==> src/rtl/pgm_loader_if.sv <==
// Byte-stream input and RAM programming port of the program loader.
// slave: the loader side; master: the byte source / RAM / CPU side.
interface pgm_loader_if;
   logic [7:0]  rx_data;
   logic        rx_valid;
   logic        rx_ready;
   logic        pgm;
   logic [15:0] pgm_addr;
   logic [15:0] pgm_data;
   logic        pg_wr;
   logic        cpu_hold;
   logic        busy;
   logic        done;
   logic        err;

   modport slave (
      input  rx_data, rx_valid,
      output rx_ready, pgm, pgm_addr, pgm_data, pg_wr, cpu_hold, busy, done, err
   );

   modport master (
      output rx_data, rx_valid,
      input  rx_ready, pgm, pgm_addr, pgm_data, pg_wr, cpu_hold, busy, done, err
   );
endinterface

==> src/rtl/pgm_loader.sv <==
// Parses SYNC, CNT_HI, CNT_LO, CNT x (hi,lo) words from a byte stream and writes
// them to RAM addresses 0..CNT-1 through a level-stretched pg_wr strobe.
module pgm_loader #(
   parameter int         MEM_SIZE  = 255,
   parameter logic [7:0] SYNC_BYTE = 8'hA5,
   parameter int         STROBE_HI = 4,
   parameter int         STROBE_LO = 4
) (
   input logic         clk,
   input logic         rst,
   pgm_loader_if.slave bus
);

   typedef enum logic [2:0] {
      IDLE, LEN_HI, LEN_LO, DAT_HI, DAT_LO, WR_HI, WR_LO, DONE
   } state_t;

   state_t      state;
   logic [15:0] cnt;
   logic [7:0]  tmr;
   logic        xfer;
   logic [15:0] len_next;
   logic [15:0] addr_next;

   assign xfer      = bus.rx_valid & bus.rx_ready;
   assign len_next  = {cnt[15:8], bus.rx_data};
   assign addr_next = bus.pgm_addr + 16'd1;

   // rx_ready is registered, so it is updated on every edge that enters or
   // leaves a byte-consuming state.
   always_ff @(posedge clk or posedge rst) begin
      if (rst) begin
         state        <= IDLE;
         cnt          <= '0;
         tmr          <= '0;
         bus.rx_ready <= 1'b0;
         bus.pgm      <= 1'b0;
         bus.pgm_addr <= '0;
         bus.pgm_data <= '0;
         bus.pg_wr    <= 1'b0;
         bus.cpu_hold <= 1'b0;
         bus.busy     <= 1'b0;
         bus.done     <= 1'b0;
         bus.err      <= 1'b0;
      end else begin
         bus.done <= 1'b0;
         bus.err  <= 1'b0;
         case (state)
            IDLE: begin
               bus.rx_ready <= 1'b1;
               if (xfer && bus.rx_data == SYNC_BYTE) begin
                  state        <= LEN_HI;
                  bus.pgm      <= 1'b1;
                  bus.cpu_hold <= 1'b1;
                  bus.busy     <= 1'b1;
               end
            end
            LEN_HI: begin
               if (xfer) begin
                  cnt[15:8] <= bus.rx_data;
                  state     <= LEN_LO;
               end
            end
            LEN_LO: begin
               if (xfer) begin
                  if (len_next == 16'd0 || len_next > 16'(MEM_SIZE)) begin
                     bus.err      <= 1'b1;
                     bus.pgm      <= 1'b0;
                     bus.cpu_hold <= 1'b0;
                     bus.busy     <= 1'b0;
                     state        <= IDLE;
                  end else begin
                     cnt[7:0]     <= bus.rx_data;
                     bus.pgm_addr <= '0;
                     state        <= DAT_HI;
                  end
               end
            end
            DAT_HI: begin
               if (xfer) begin
                  bus.pgm_data[15:8] <= bus.rx_data;
                  state              <= DAT_LO;
               end
            end
            DAT_LO: begin
               if (xfer) begin
                  bus.pgm_data[7:0] <= bus.rx_data;
                  bus.pg_wr         <= 1'b1;
                  bus.rx_ready      <= 1'b0;
                  tmr               <= '0;
                  state             <= WR_HI;
               end
            end
            WR_HI: begin
               if (tmr == 8'(STROBE_HI - 1)) begin
                  bus.pg_wr <= 1'b0;
                  tmr       <= '0;
                  state     <= WR_LO;
               end else begin
                  tmr <= tmr + 8'd1;
               end
            end
            WR_LO: begin
               // Address only moves once the RAM has long since committed.
               if (tmr == 8'(STROBE_LO - 1)) begin
                  tmr          <= '0;
                  bus.pgm_addr <= addr_next;
                  if (addr_next == cnt) begin
                     state <= DONE;
                  end else begin
                     state        <= DAT_HI;
                     bus.rx_ready <= 1'b1;
                  end
               end else begin
                  tmr <= tmr + 8'd1;
               end
            end
            DONE: begin
               bus.done     <= 1'b1;
               bus.pgm      <= 1'b0;
               bus.cpu_hold <= 1'b0;
               bus.busy     <= 1'b0;
               bus.rx_ready <= 1'b1;
               state        <= IDLE;
            end
            default: begin
               state        <= IDLE;
               bus.rx_ready <= 1'b0;
            end
         endcase
      end
   end

endmodule

==> src/flat_wrapper.sv <==
// flat-port wrapper written by rule: the top's interface ports become plain ports
module pgm_loader_flat 
#(
   parameter int         MEM_SIZE  = 255,
   parameter logic [7:0] SYNC_BYTE = 8'hA5,
   parameter int         STROBE_HI = 4,
   parameter int         STROBE_LO = 4
)
  (clk, rst, bus_rx_data, bus_rx_valid, bus_rx_ready, bus_pgm, bus_pgm_addr, bus_pgm_data, bus_pg_wr, bus_cpu_hold, bus_busy, bus_done, bus_err);
  pgm_loader_if bus_i ();
  input logic clk;
  input logic rst;
  input wire logic [$bits(bus_i.rx_data)-1:0] bus_rx_data;
  input wire logic [$bits(bus_i.rx_valid)-1:0] bus_rx_valid;
  output wire logic [$bits(bus_i.rx_ready)-1:0] bus_rx_ready;
  output wire logic [$bits(bus_i.pgm)-1:0] bus_pgm;
  output wire logic [$bits(bus_i.pgm_addr)-1:0] bus_pgm_addr;
  output wire logic [$bits(bus_i.pgm_data)-1:0] bus_pgm_data;
  output wire logic [$bits(bus_i.pg_wr)-1:0] bus_pg_wr;
  output wire logic [$bits(bus_i.cpu_hold)-1:0] bus_cpu_hold;
  output wire logic [$bits(bus_i.busy)-1:0] bus_busy;
  output wire logic [$bits(bus_i.done)-1:0] bus_done;
  output wire logic [$bits(bus_i.err)-1:0] bus_err;
  assign bus_i.rx_data = bus_rx_data;
  assign bus_i.rx_valid = bus_rx_valid;
  assign bus_rx_ready = bus_i.rx_ready;
  assign bus_pgm = bus_i.pgm;
  assign bus_pgm_addr = bus_i.pgm_addr;
  assign bus_pgm_data = bus_i.pgm_data;
  assign bus_pg_wr = bus_i.pg_wr;
  assign bus_cpu_hold = bus_i.cpu_hold;
  assign bus_busy = bus_i.busy;
  assign bus_done = bus_i.done;
  assign bus_err = bus_i.err;
  pgm_loader #(.MEM_SIZE(MEM_SIZE), .SYNC_BYTE(SYNC_BYTE), .STROBE_HI(STROBE_HI), .STROBE_LO(STROBE_LO)) u_core (.clk(clk), .rst(rst), .bus(bus_i));
endmodule
==> config.mk <==
export PLATFORM = ihp-sg13g2
export DESIGN_NAME = pgm_loader_flat
export DESIGN_NICKNAME = d
export VERILOG_FILES = /design/src/rtl/pgm_loader_if.sv /design/src/rtl/pgm_loader.sv /design/src/flat_wrapper.sv
export SDC_FILE = /design/constraint.sdc
export NUM_CORES = 1
export LEC_CHECK = 0
export BUFFER_PORTS_ARGS = -buffer_cell sg13g2_buf_4
export CORE_ASPECT_RATIO = 0.7
export CORE_UTILIZATION = 51
export CTS_BUF_LIST = sg13g2_buf_2
export DETAILED_ROUTE_END_ITERATION = 16
export PLACE_DENSITY = 0.73
export REMOVE_ABC_BUFFERS = 1
export SETUP_SLACK_MARGIN = 0.4
export SYNTH_ARGS = -nofsm -noshare
export SYNTH_HDL_FRONTEND = slang
export SYNTH_SLANG_ARGS = --single-unit
==> constraint.sdc <==
create_clock -name clk -period 2.05 [get_ports clk]
set_input_delay 0.205 -clock clk [delete_from_list [all_inputs] [get_ports clk]]
set_output_delay 0.205 -clock clk [all_outputs]
set_load 0.1 [all_outputs]
* Yosys cells after proc, flatten, opt, wreduce, memory -nomap -nowiden
Cells that the tools add are included.
Widths: inputs -> output; s select.
** Cells by class
- $add $sub $neg :: 2
- Magnitude comparators :: 1
- Equal/unequal tests :: 20
- Muxes and demuxes :: 32
- Bitwise operators :: 2
- Reduce and logical (&&, ||, !) cells :: 21
** Operators by type and width (number)
- $mux 16 :: 3
- $pmux 16 s2 :: 1
- $mux 3 :: 8
- $pmux 3 s8 :: 1
- $add 16x1->16 const B :: 1
- $eq 16x16->1 :: 1
- $gt 16x8->1 const B :: 1
- $logic_not 16->1 :: 1
- $mux 8 :: 2
- $ne 2x1->1 const B :: 8
- $pmux 8 s2 :: 1
- $eq 3x3->1 const B :: 4
- $mux 1 :: 12
- $reduce_and 4->1 :: 3
- $add 8x1->8 const B :: 1
- $eq 8x2->1 const B :: 1
- $eq 8x8->1 const B :: 1
- $reduce_and 2->1 :: 4
- $reduce_and 7->1 :: 1
- $eq 3x2->1 const B :: 2
- $pmux 1 s3 :: 2
- $reduce_and 3->1 :: 2
- $reduce_bool 2->1 :: 3
- $reduce_bool 3->1 :: 2
- other kinds (10) :: 12
** Storage, ports and cells
- Flip-flop bits (word level) :: 64
- Bits of input ports :: 11
- Word-level logic and storage cells :: 90

* Longest topological paths before layout
Gate-level depths: netlist (run 1).
- Depth after elaboration :: 5
- Gate-level depth with buffers :: 9

* Worst setup path after synthesis (run 1)
OpenSTA, ideal clock, no wires.
- Kind :: reg-to-reg
- Start point :: register, netlist name u_core.bus.pgm_addr[7]
- End point :: register, netlist name u_core.bus.rx_ready
- Setup time :: 0.124 ns
- Arrival :: 1.708 ns
- Setup slack :: 0.218 ns
- Stages on the path, launching flop included :: 8
- Path buffers :: 0
- Cell sequence :: dfrbpq_1 > nand4_1 > nor4_2 > mux2_1 > mux2_1 > a21o_1 > nand4_1 > nor2b_1
** On the way
- Cells in the longest elaborated chain, start to end :: 4
** Ends and longest elaborated chain
- $add 16x1->16 :: line pgm_loader.sv:27 : assign addr_next = bus.pgm_addr + 16'd1;
- $eq 16x16->1 :: line pgm_loader.sv:108 : if (addr_next == cnt) begin
- $ne 2x2->1 (no source line)
- $reduce_and 4->1 (no source line)
Every way passes these cells.
A chain may end at the register's enable or synchronous reset.

* Final worst setup path (run 1)
- Start point :: register, netlist name u_core.bus.pgm_addr[3]
- End point :: register u_core.state[2]
** On the way
- Cells in the longest elaborated chain, start to end :: 5
** Ends and longest elaborated chain
- $add 16x1->16 :: line pgm_loader.sv:27
- $eq 16x16->1 :: line pgm_loader.sv:108
- $mux 3 :: line pgm_loader.sv:108
- $mux 3 :: line pgm_loader.sv:105 : if (tmr == 8'(STROBE_LO - 1)) begin
- $pmux 3 s8 :: line pgm_loader.sv:48 : case (state)
- to (signal assigned) :: line pgm_loader.sv:52 : state <= LEN_HI;
- to (signal assigned) :: line pgm_loader.sv:109 : state <= DONE;
- to (signal assigned) :: line pgm_loader.sv:111 : state <= DAT_HI;
- to (decl) :: line pgm_loader.sv:18 : state_t state;
Every way passes these cells. The select of a mux whose other input is x is not followed.

==> metrics.yaml, run 1 <==
gp_congestion: 0.520
synth_cell_types: 28
drive_gt1_frac: 0.191
synth_ff_type: "dfrbpq_1"
diodes: 0
htreeDepth: 4
nets: 468
vias_per_cell: 6.62
die_h_um: 128
power.density_nw_per_um2: 297
postPlaceCellArea_um2: 7030
syn_area_per_cell_um2: 17.2
crit_path_end_kind: "register"
whs_ns: 0.0886
hp-class: "in2reg"
final_cell_area_um2: 7370
gr-total-overflow: 0
outcome: "finished, violations left"
num_rows: 24
crit_type: "reg2reg"
initial_core_util: 0.522
cts-root-buf: "buf_2"
cellLeakagePower_uw: 0.331
cts.sinks: 64
period_share: 0.772
antenna_left: 0
syn_inst: 363
multiInputGateArea_um2: 2940
route.detailed.drc: 0
grt_pass1_wl_mm: 19.5
syn_to_final_growth_pct: 17.8
crit_fanout: 6
finalCriticalPeriod_ns: 1.58
die_area_um2: 21400
hpwl_mm: 9.30
worst_slew_pin_slew_ns: 0.404
hold_viol: 0
synth_area_leaders: "dfrbpq_1, mux2_1, o21ai_1"
core_um2: 12000
n_fill_cell: 607
fmax_mhz: 632
via_count: 3013
grt_usage: 0.0804
wl_per_cell_um: 27.4
cts_buffers: 17
violations: "max-fanout violations"
io_buffers: 49
die_x_um: 167
hold_depth: 3
start_kind: "register"
grt_pass1_vias: 3036
ys_seq_area_frac: 0.501
ff_latch_area_um2: 3140
yosys-top-cells-count: "dfrbpq_1, o21ai_1, mux2_1"
synth_area_leader_cell: "dfrbpq_1"
totalWireLength_mm: 12.5
slew_viol_final: 0
cap_violations: 0
grt_max_degree: 17
ios: 50
synth_top_cell_area_share: 0.501
fin_worst_skew_ns: 0.0112
fin_setup_tns_ns: 0
setup_violations: 0
first_pass_iters: 4
antenna_found_initial: 0
peakVddDrop_mv: 4.17
required_ns: 2.23
syn_area_um2: 6260
clock_latency_ns: 0.32
critPathArrivalTime_ns: 1.76
yosysWarnings: 1
reg2regPathDepth: 9
cts_tree: "built"
clockBufferDepth: 2
num_tap_cells: 0
postCtsHoldBufs: 0
synth_most_common_cell: "dfrbpq_1"
cts.clk_slew.worst_paths_ns: 0.06
drt_iter0_drc: 273
rsz0062_at_grt: "yes"
drv_fanout: 1
ys_ff_latch: 64
slew_headroom: 0.839
-- worst max-delay path, cell delays in order (launching register included) --
cell and delay, ns:
dfrbpq_2 0.23, nand4_1 0.12, buf_2 0.10, buf_2 0.11, nor3_2 0.19, xnor2_1 0.13, a221oi_1 0.10, a221oi_1 0.20
nand3_1 0.12, o21ai_1 0.12
-- layer usage --
layer | global-route usage | wire length (um) | up-vias
Metal5 | 0 | 0 | -
Metal4 | 0.000891 | 496 | 0
Metal3 | 0.140 | 6020 | 117
Metal2 | 0.187 | 5930 | 1390
Metal1 | - | - | 1506
-- through the flow --
stage               worst slack [ns]  utilization  total power [uW]  instances
finish                         0.467        0.615              2190        455
global route                   0.334        0.615              2260        455
CTS                            0.394        0.607              2200        445
detailed placement             0.288        0.587              1780        423
global placement               0.353        0.587              1770        423
floorplan                     0.0690            -              1740        345
-- state kept, by name, summed over array words and instances, names as in the netlist, 3 cells and up --
| name | flops |
|---|---|
| u_core.cnt | 16 |
| u_core.bus.pgm_data | 16 |
| u_core.state | 3 |
| u_core.tmr | 8 |
| u_core.bus.pgm_addr | 16 |
-- area by class of cell --
class,instances,area share
flip-flops and latches,64,0.426
multi-input cells,266,0.399
repair buffers,93,0.143
inverters,15,0.0111
clock buffers,17,0.0209
-- report_power, final --
group	switching, uW	internal [uW]
sequential	11.2	1640
clock	275	161
combinational	64.7	34.7
-- cells by family after synthesis --
group	share of synthesized area
xor gates and xnor gates	0.0441
DFF	0.501
buffers and inverters	0.0371
muxes	0.110
and+or+nand+nor	0.190
AOI/OAI and AO/OA	0.117
-- worst paths after layout --
check                                                        start                           to  slack, ns
min in group asynchronous                                      rst    u_core.cnt[4]$_DFFE_PP0P_       0.24
worst min-delay path                                bus_rx_data[2]   u_core.cnt[10]$_DFFE_PP0P_       0.09
worst min register to register           u_core.tmr[4]$_DFFE_PP0P_    u_core.tmr[4]$_DFFE_PP0P_       0.31
worst max register to register  u_core.bus.pgm_addr[3]$_DFFE_PP0P_  u_core.state[2]$_DFFE_PP0P_       0.47
worst max-delay path            u_core.bus.pgm_addr[3]$_DFFE_PP0P_  u_core.state[2]$_DFFE_PP0P_       0.47
max in group asynchronous                                      rst    u_core.bus.done$_DFF_PP0_       1.26
-- what timing repair did --
| item | in CTS | in global routing |
|---|---|---|
| endpoints found under the hold margin | 0 | 0 |
| setup buffers | 5 | 10 |
| pin swaps | 5 | 4 |
| resized for setup | 5 | 9 |
| endpoints found under the setup margin | 10 | 7 |
-- layout by cell type, fill, tap and decap left out, types with 2 or more instances in the layout --
cell type	netlist	layout
dfrbpq_1	64	61
buf_4	0	51
o21ai_1	48	48
mux2_1	38	38
buf_1	15	37
nor2_1	32	31
nand2_1	29	28
buf_2	2	22
inv_1	15	15
a21oi_1	14	13
xnor2_1	13	13
nand3_1	13	13
nor3_1	13	10
nand4_1	8	8
nand2b_1	8	8
nor4_1	8	7
a21o_1	7	7
and2_1	6	6
xor2_1	6	6
a22oi_1	5	5
nor3_2	1	4
nor4_2	2	3
and4_1	3	3
nor2b_1	4	3
dfrbpq_2	0	3
a221oi_1	2	2
nand3b_1	2	2
and3_1	2	2
or2_1	2	2
Power figures use the tool's default switching activity.
==> run 2: changes to the inputs <==
--- a/config.mk
+++ b/config.mk
@@ -5,12 +5,13 @@
 export SDC_FILE = /design/constraint.sdc
 export NUM_CORES = 1
 export LEC_CHECK = 0
+export ABC_AREA = 1
 export BUFFER_PORTS_ARGS = -buffer_cell sg13g2_buf_4
 export CORE_ASPECT_RATIO = 0.7
 export CORE_UTILIZATION = 51
 export CTS_BUF_LIST = sg13g2_buf_2
 export DETAILED_ROUTE_END_ITERATION = 16
-export PLACE_DENSITY = 0.73
+export PLACE_DENSITY = 0.77
 export REMOVE_ABC_BUFFERS = 1
 export SETUP_SLACK_MARGIN = 0.4
 export SYNTH_ARGS = -nofsm -noshare
==> constraint.sdc (replaced) <==
create_clock -name clk -period 1.3 [get_ports clk]
set_input_delay 0.13 -clock clk [delete_from_list [all_inputs] [get_ports clk]]
set_output_delay 0.13 -clock clk [all_outputs]
set_load 0.1 [all_outputs]
==> run 2 against run 1 <==
The flow finishes with violations (max-fanout violations, negative setup slack). Worst setup slack got worse by 1.2 ns. Sequential cell count unchanged. Cell area increased by 32%. Via count increased by 36%. Total power increased by 73%. Worst hold slack got worse by 0.014 ns. Combinational power increased to 3.9 times the previous value. Clock power increased by 66%. Wire length increased by 54%. Largest power group unchanged. Highest routed layer is now Metal5. Sequential share of layout area decreased by 10 points. Sequential power increased by 62%.
==> metrics.yaml, run 2 <==
fmax_mhz: 481
core_um2: 11100
ys_ff_latch: 64
wl_per_cell_um: 30.2
cts_buffers: 17
synth_most_common_cell: "nand2_1"
gr-total-overflow: 0
first_pass_iters: 5
nets: 647
num_tap_cells: 0
cap_violations: 0
route.detailed.drc: 0
totalWireLength_mm: 19.1
synth_ff_type: "dfrbpq_1"
cts-root-buf: "buf_2"
n_fill_cell: 303
postPlaceCellArea_um2: 7390
cp-startpoint: "u_core.bus.pgm_addr[2]$_DFFE_PP0P_"
cp_common_cell: "nand2_1"
clockBufferDepth: 2
yosysWarnings: 1
io_buffers: 49
setup_violations: 30
critPathCapture: "u_core.state[2]$_DFFE_PP0P_"
syn_area_um2: 5890
die_h_um: 125
crit_path_top_delay_cell: "nor3_1"
period_share: 1.60
final_cell_area_um2: 9760
power.density_nw_per_um2: 388
worst_slew_pin_slew_ns: 0.259
cp.depth: 18
cts_tree: "built"
postCtsHoldBufs: 0
vias_per_cell: 6.48
internal_power_uw: 3090
clock_latency_ns: 0.34
setup_ws_ns: -0.781
fin_setup_tns_ns: -4.92
ys_seq_area_frac: 0.532
cts.clk_slew.worst_paths_ns: 0.06
place_ws_ns: -0.553
reg2reg_slack_ns: -0.78
synth_area_leader_cell: "dfrbpq_1"
die_x_um: 163
drive_gt1_frac: 0.420
mostFrequentLayoutCells: "buf_1, nand2_1, buf_8"
crit_fanout: 3
die_area_um2: 20400
grt_usage: 0.0928
syn_to_final_growth_pct: 65.6
outcome: "finished, violations left"
start_kind: "register"
slew_viol_final: 0
yosys-top-cells-count: "nand2_1, dfrbpq_1, inv_1"
violations: "max-fanout violations, negative setup slack"
r2r_end: "u_core.state[2]$_DFFE_PP0P_"
crit_type: "reg2reg"
largest_registers: "u_core.bus.pgm_addr x16, u_core.bus.pgm_data x16, u_core.cnt x16"
p_sw_uw: 702
crit_buf_inv: 3
rsz0062_at_grt: "yes"
drv_fanout: 1
peakVddDrop_mv: 4.72
crit_chain: "buf_8 -> inv_1 -> nor3_1 -> nand2_1 -> nand3_1 -> nand2_1 -> nor2_1 -> nand2_1 -> nor2_1 -> nand2_1 -> nor2_2 -> nand2_2 -> nor2b_2 -> nand3_1 -> nor2b_2 -> nand3_1 -> buf_1 -> a22oi_1"
htreeDepth: 4
num_rows: 23
grt_pass1_vias: 3504
total_power_uw: 3790
cellLeakagePower_uw: 0.212
fin_worst_skew_ns: 0.0195
reg2regPathDepth: 18
syn_area_per_cell_um2: 14.5
p_seq_frac: 0.705
hpwl_mm: 10.1
antenna_found_initial: 0
final_common_cell: "buf_1"
share_comb_of_total_power: 0.104
antenna_left: 0
cts.sinks: 64
finalCriticalPeriod_ns: 2.08
required_ns: 1.50
slew_headroom: 0.897
grt_pass1_wl_mm: 21.8
synth_top_cell_area_share: 0.532
crit_family: "simple AND/OR/NAND/NOR gates"
diodes: 0
grt_max_degree: 17
crit_path_end_kind: "register"
synth_area_leaders: "dfrbpq_1, nand2_1, o21ai_1"
syn_inst: 405
r2r_start: "u_core.bus.pgm_addr[2]$_DFFE_PP0P_"
hp-class: "in2reg"
ios: 50
gp_congestion: 0.520
critPathArrivalTime_ns: 2.28
drt_iter0_drc: 333
synth_cell_types: 19
swShare: 0.185
hold_viol: 0
initial_core_util: 0.529
clockPowerShare: 0.191
worst_path_largest_cell_delay_ns: 0.23
via_count: 4107
run 2: cell count changes after synthesis, moves of 6 or more:
| cell | before | now |
|---|---|---|
| inv_1 | 15 | 57 |
| nand3_1 | 13 | 26 |
| mux2_1 | 38 | 0 |
| and2_1 | 6 | 0 |
| nor2_1 | 32 | 41 |
| nand2_1 | 29 | 95 |
run 2: final cells by class:
cell class | instances | area, um^2 | share of cell area
Sequential cell | 64 | 3180 | 0.326
Multi-Input combinational cell | 274 | 2760 | 0.283
Timing Repair Buffer | 222 | 3290 | 0.337
Clock buffer | 17 | 154 | 0.0158
Inverter | 57 | 374 | 0.0383
run 2: cells by family after synthesis:
logic type             synth area share
AND/OR/NAND/NOR                   0.259
buffers and inverters            0.0650
AO/OA/AOI/OAI                     0.109
flip-flops                        0.532
XOR/XNOR                         0.0345
run 2: how the worst min path moves through the flow:
stage	start	end	cells past startpoint
global route	bus_rx_data[4]	u_core.bus.pgm_data[4]$_DFFE_PP0P_	3
floorplan	u_core.tmr[1]$_DFFE_PP0P_	u_core.tmr[1]$_DFFE_PP0P_	2
CTS	bus_rx_data[4]	u_core.bus.pgm_data[4]$_DFFE_PP0P_	3
detailed placement	u_core.cnt[6]$_DFFE_PP0P_	u_core.cnt[6]$_DFFE_PP0P_	2
finish	bus_rx_data[3]	u_core.bus.pgm_data[3]$_DFFE_PP0P_	3
global placement	u_core.tmr[1]$_DFFE_PP0P_	u_core.tmr[1]$_DFFE_PP0P_	2
run 2: timing repair:
action	CTS	global route
pin swaps	22	45
endpoints found under the setup margin	75	93
gates resized for setup	93	184
setup buffers	26	44
run 2: layer usage:
layer	track usage	wire [um]	vias to the layer above
Metal1	-	-	1818
Metal3	0.145	7290	358
Metal5	0	40	-
Metal2	0.235	9470	1920
Metal4	0.00111	2340	11
run 2: tightest hold or removal path: stages:
cell	delay [ns]
buf_4	0.06
inv_1	0.11
a21oi_2	0.08
run 2: stage by stage:
| stage | utilization | hold slack (ns) | cells |
|---|---|---|---|
| 6_report | 0.876 | 0.0747 | 634 |
| 3_3_place_gp | 0.663 | 0.275 | 547 |
| 5_1_grt | 0.876 | 0.0360 | 634 |
| 4_1_cts | 0.735 | 0.0469 | 590 |
| 3_5_place_dp | 0.663 | 0.286 | 547 |
| 2_1_floorplan | - | 0.265 | 395 |
run 2: power by group through the flow:
stage,clock (uW),combinational (uW),sequential (uW)
after floorplan,0,90.2,2750
after global placement,0,238,2710
after detailed placement,0,243,2710
after CTS,682,272,2670
after global routing,795,409,2670
final,724,392,2670
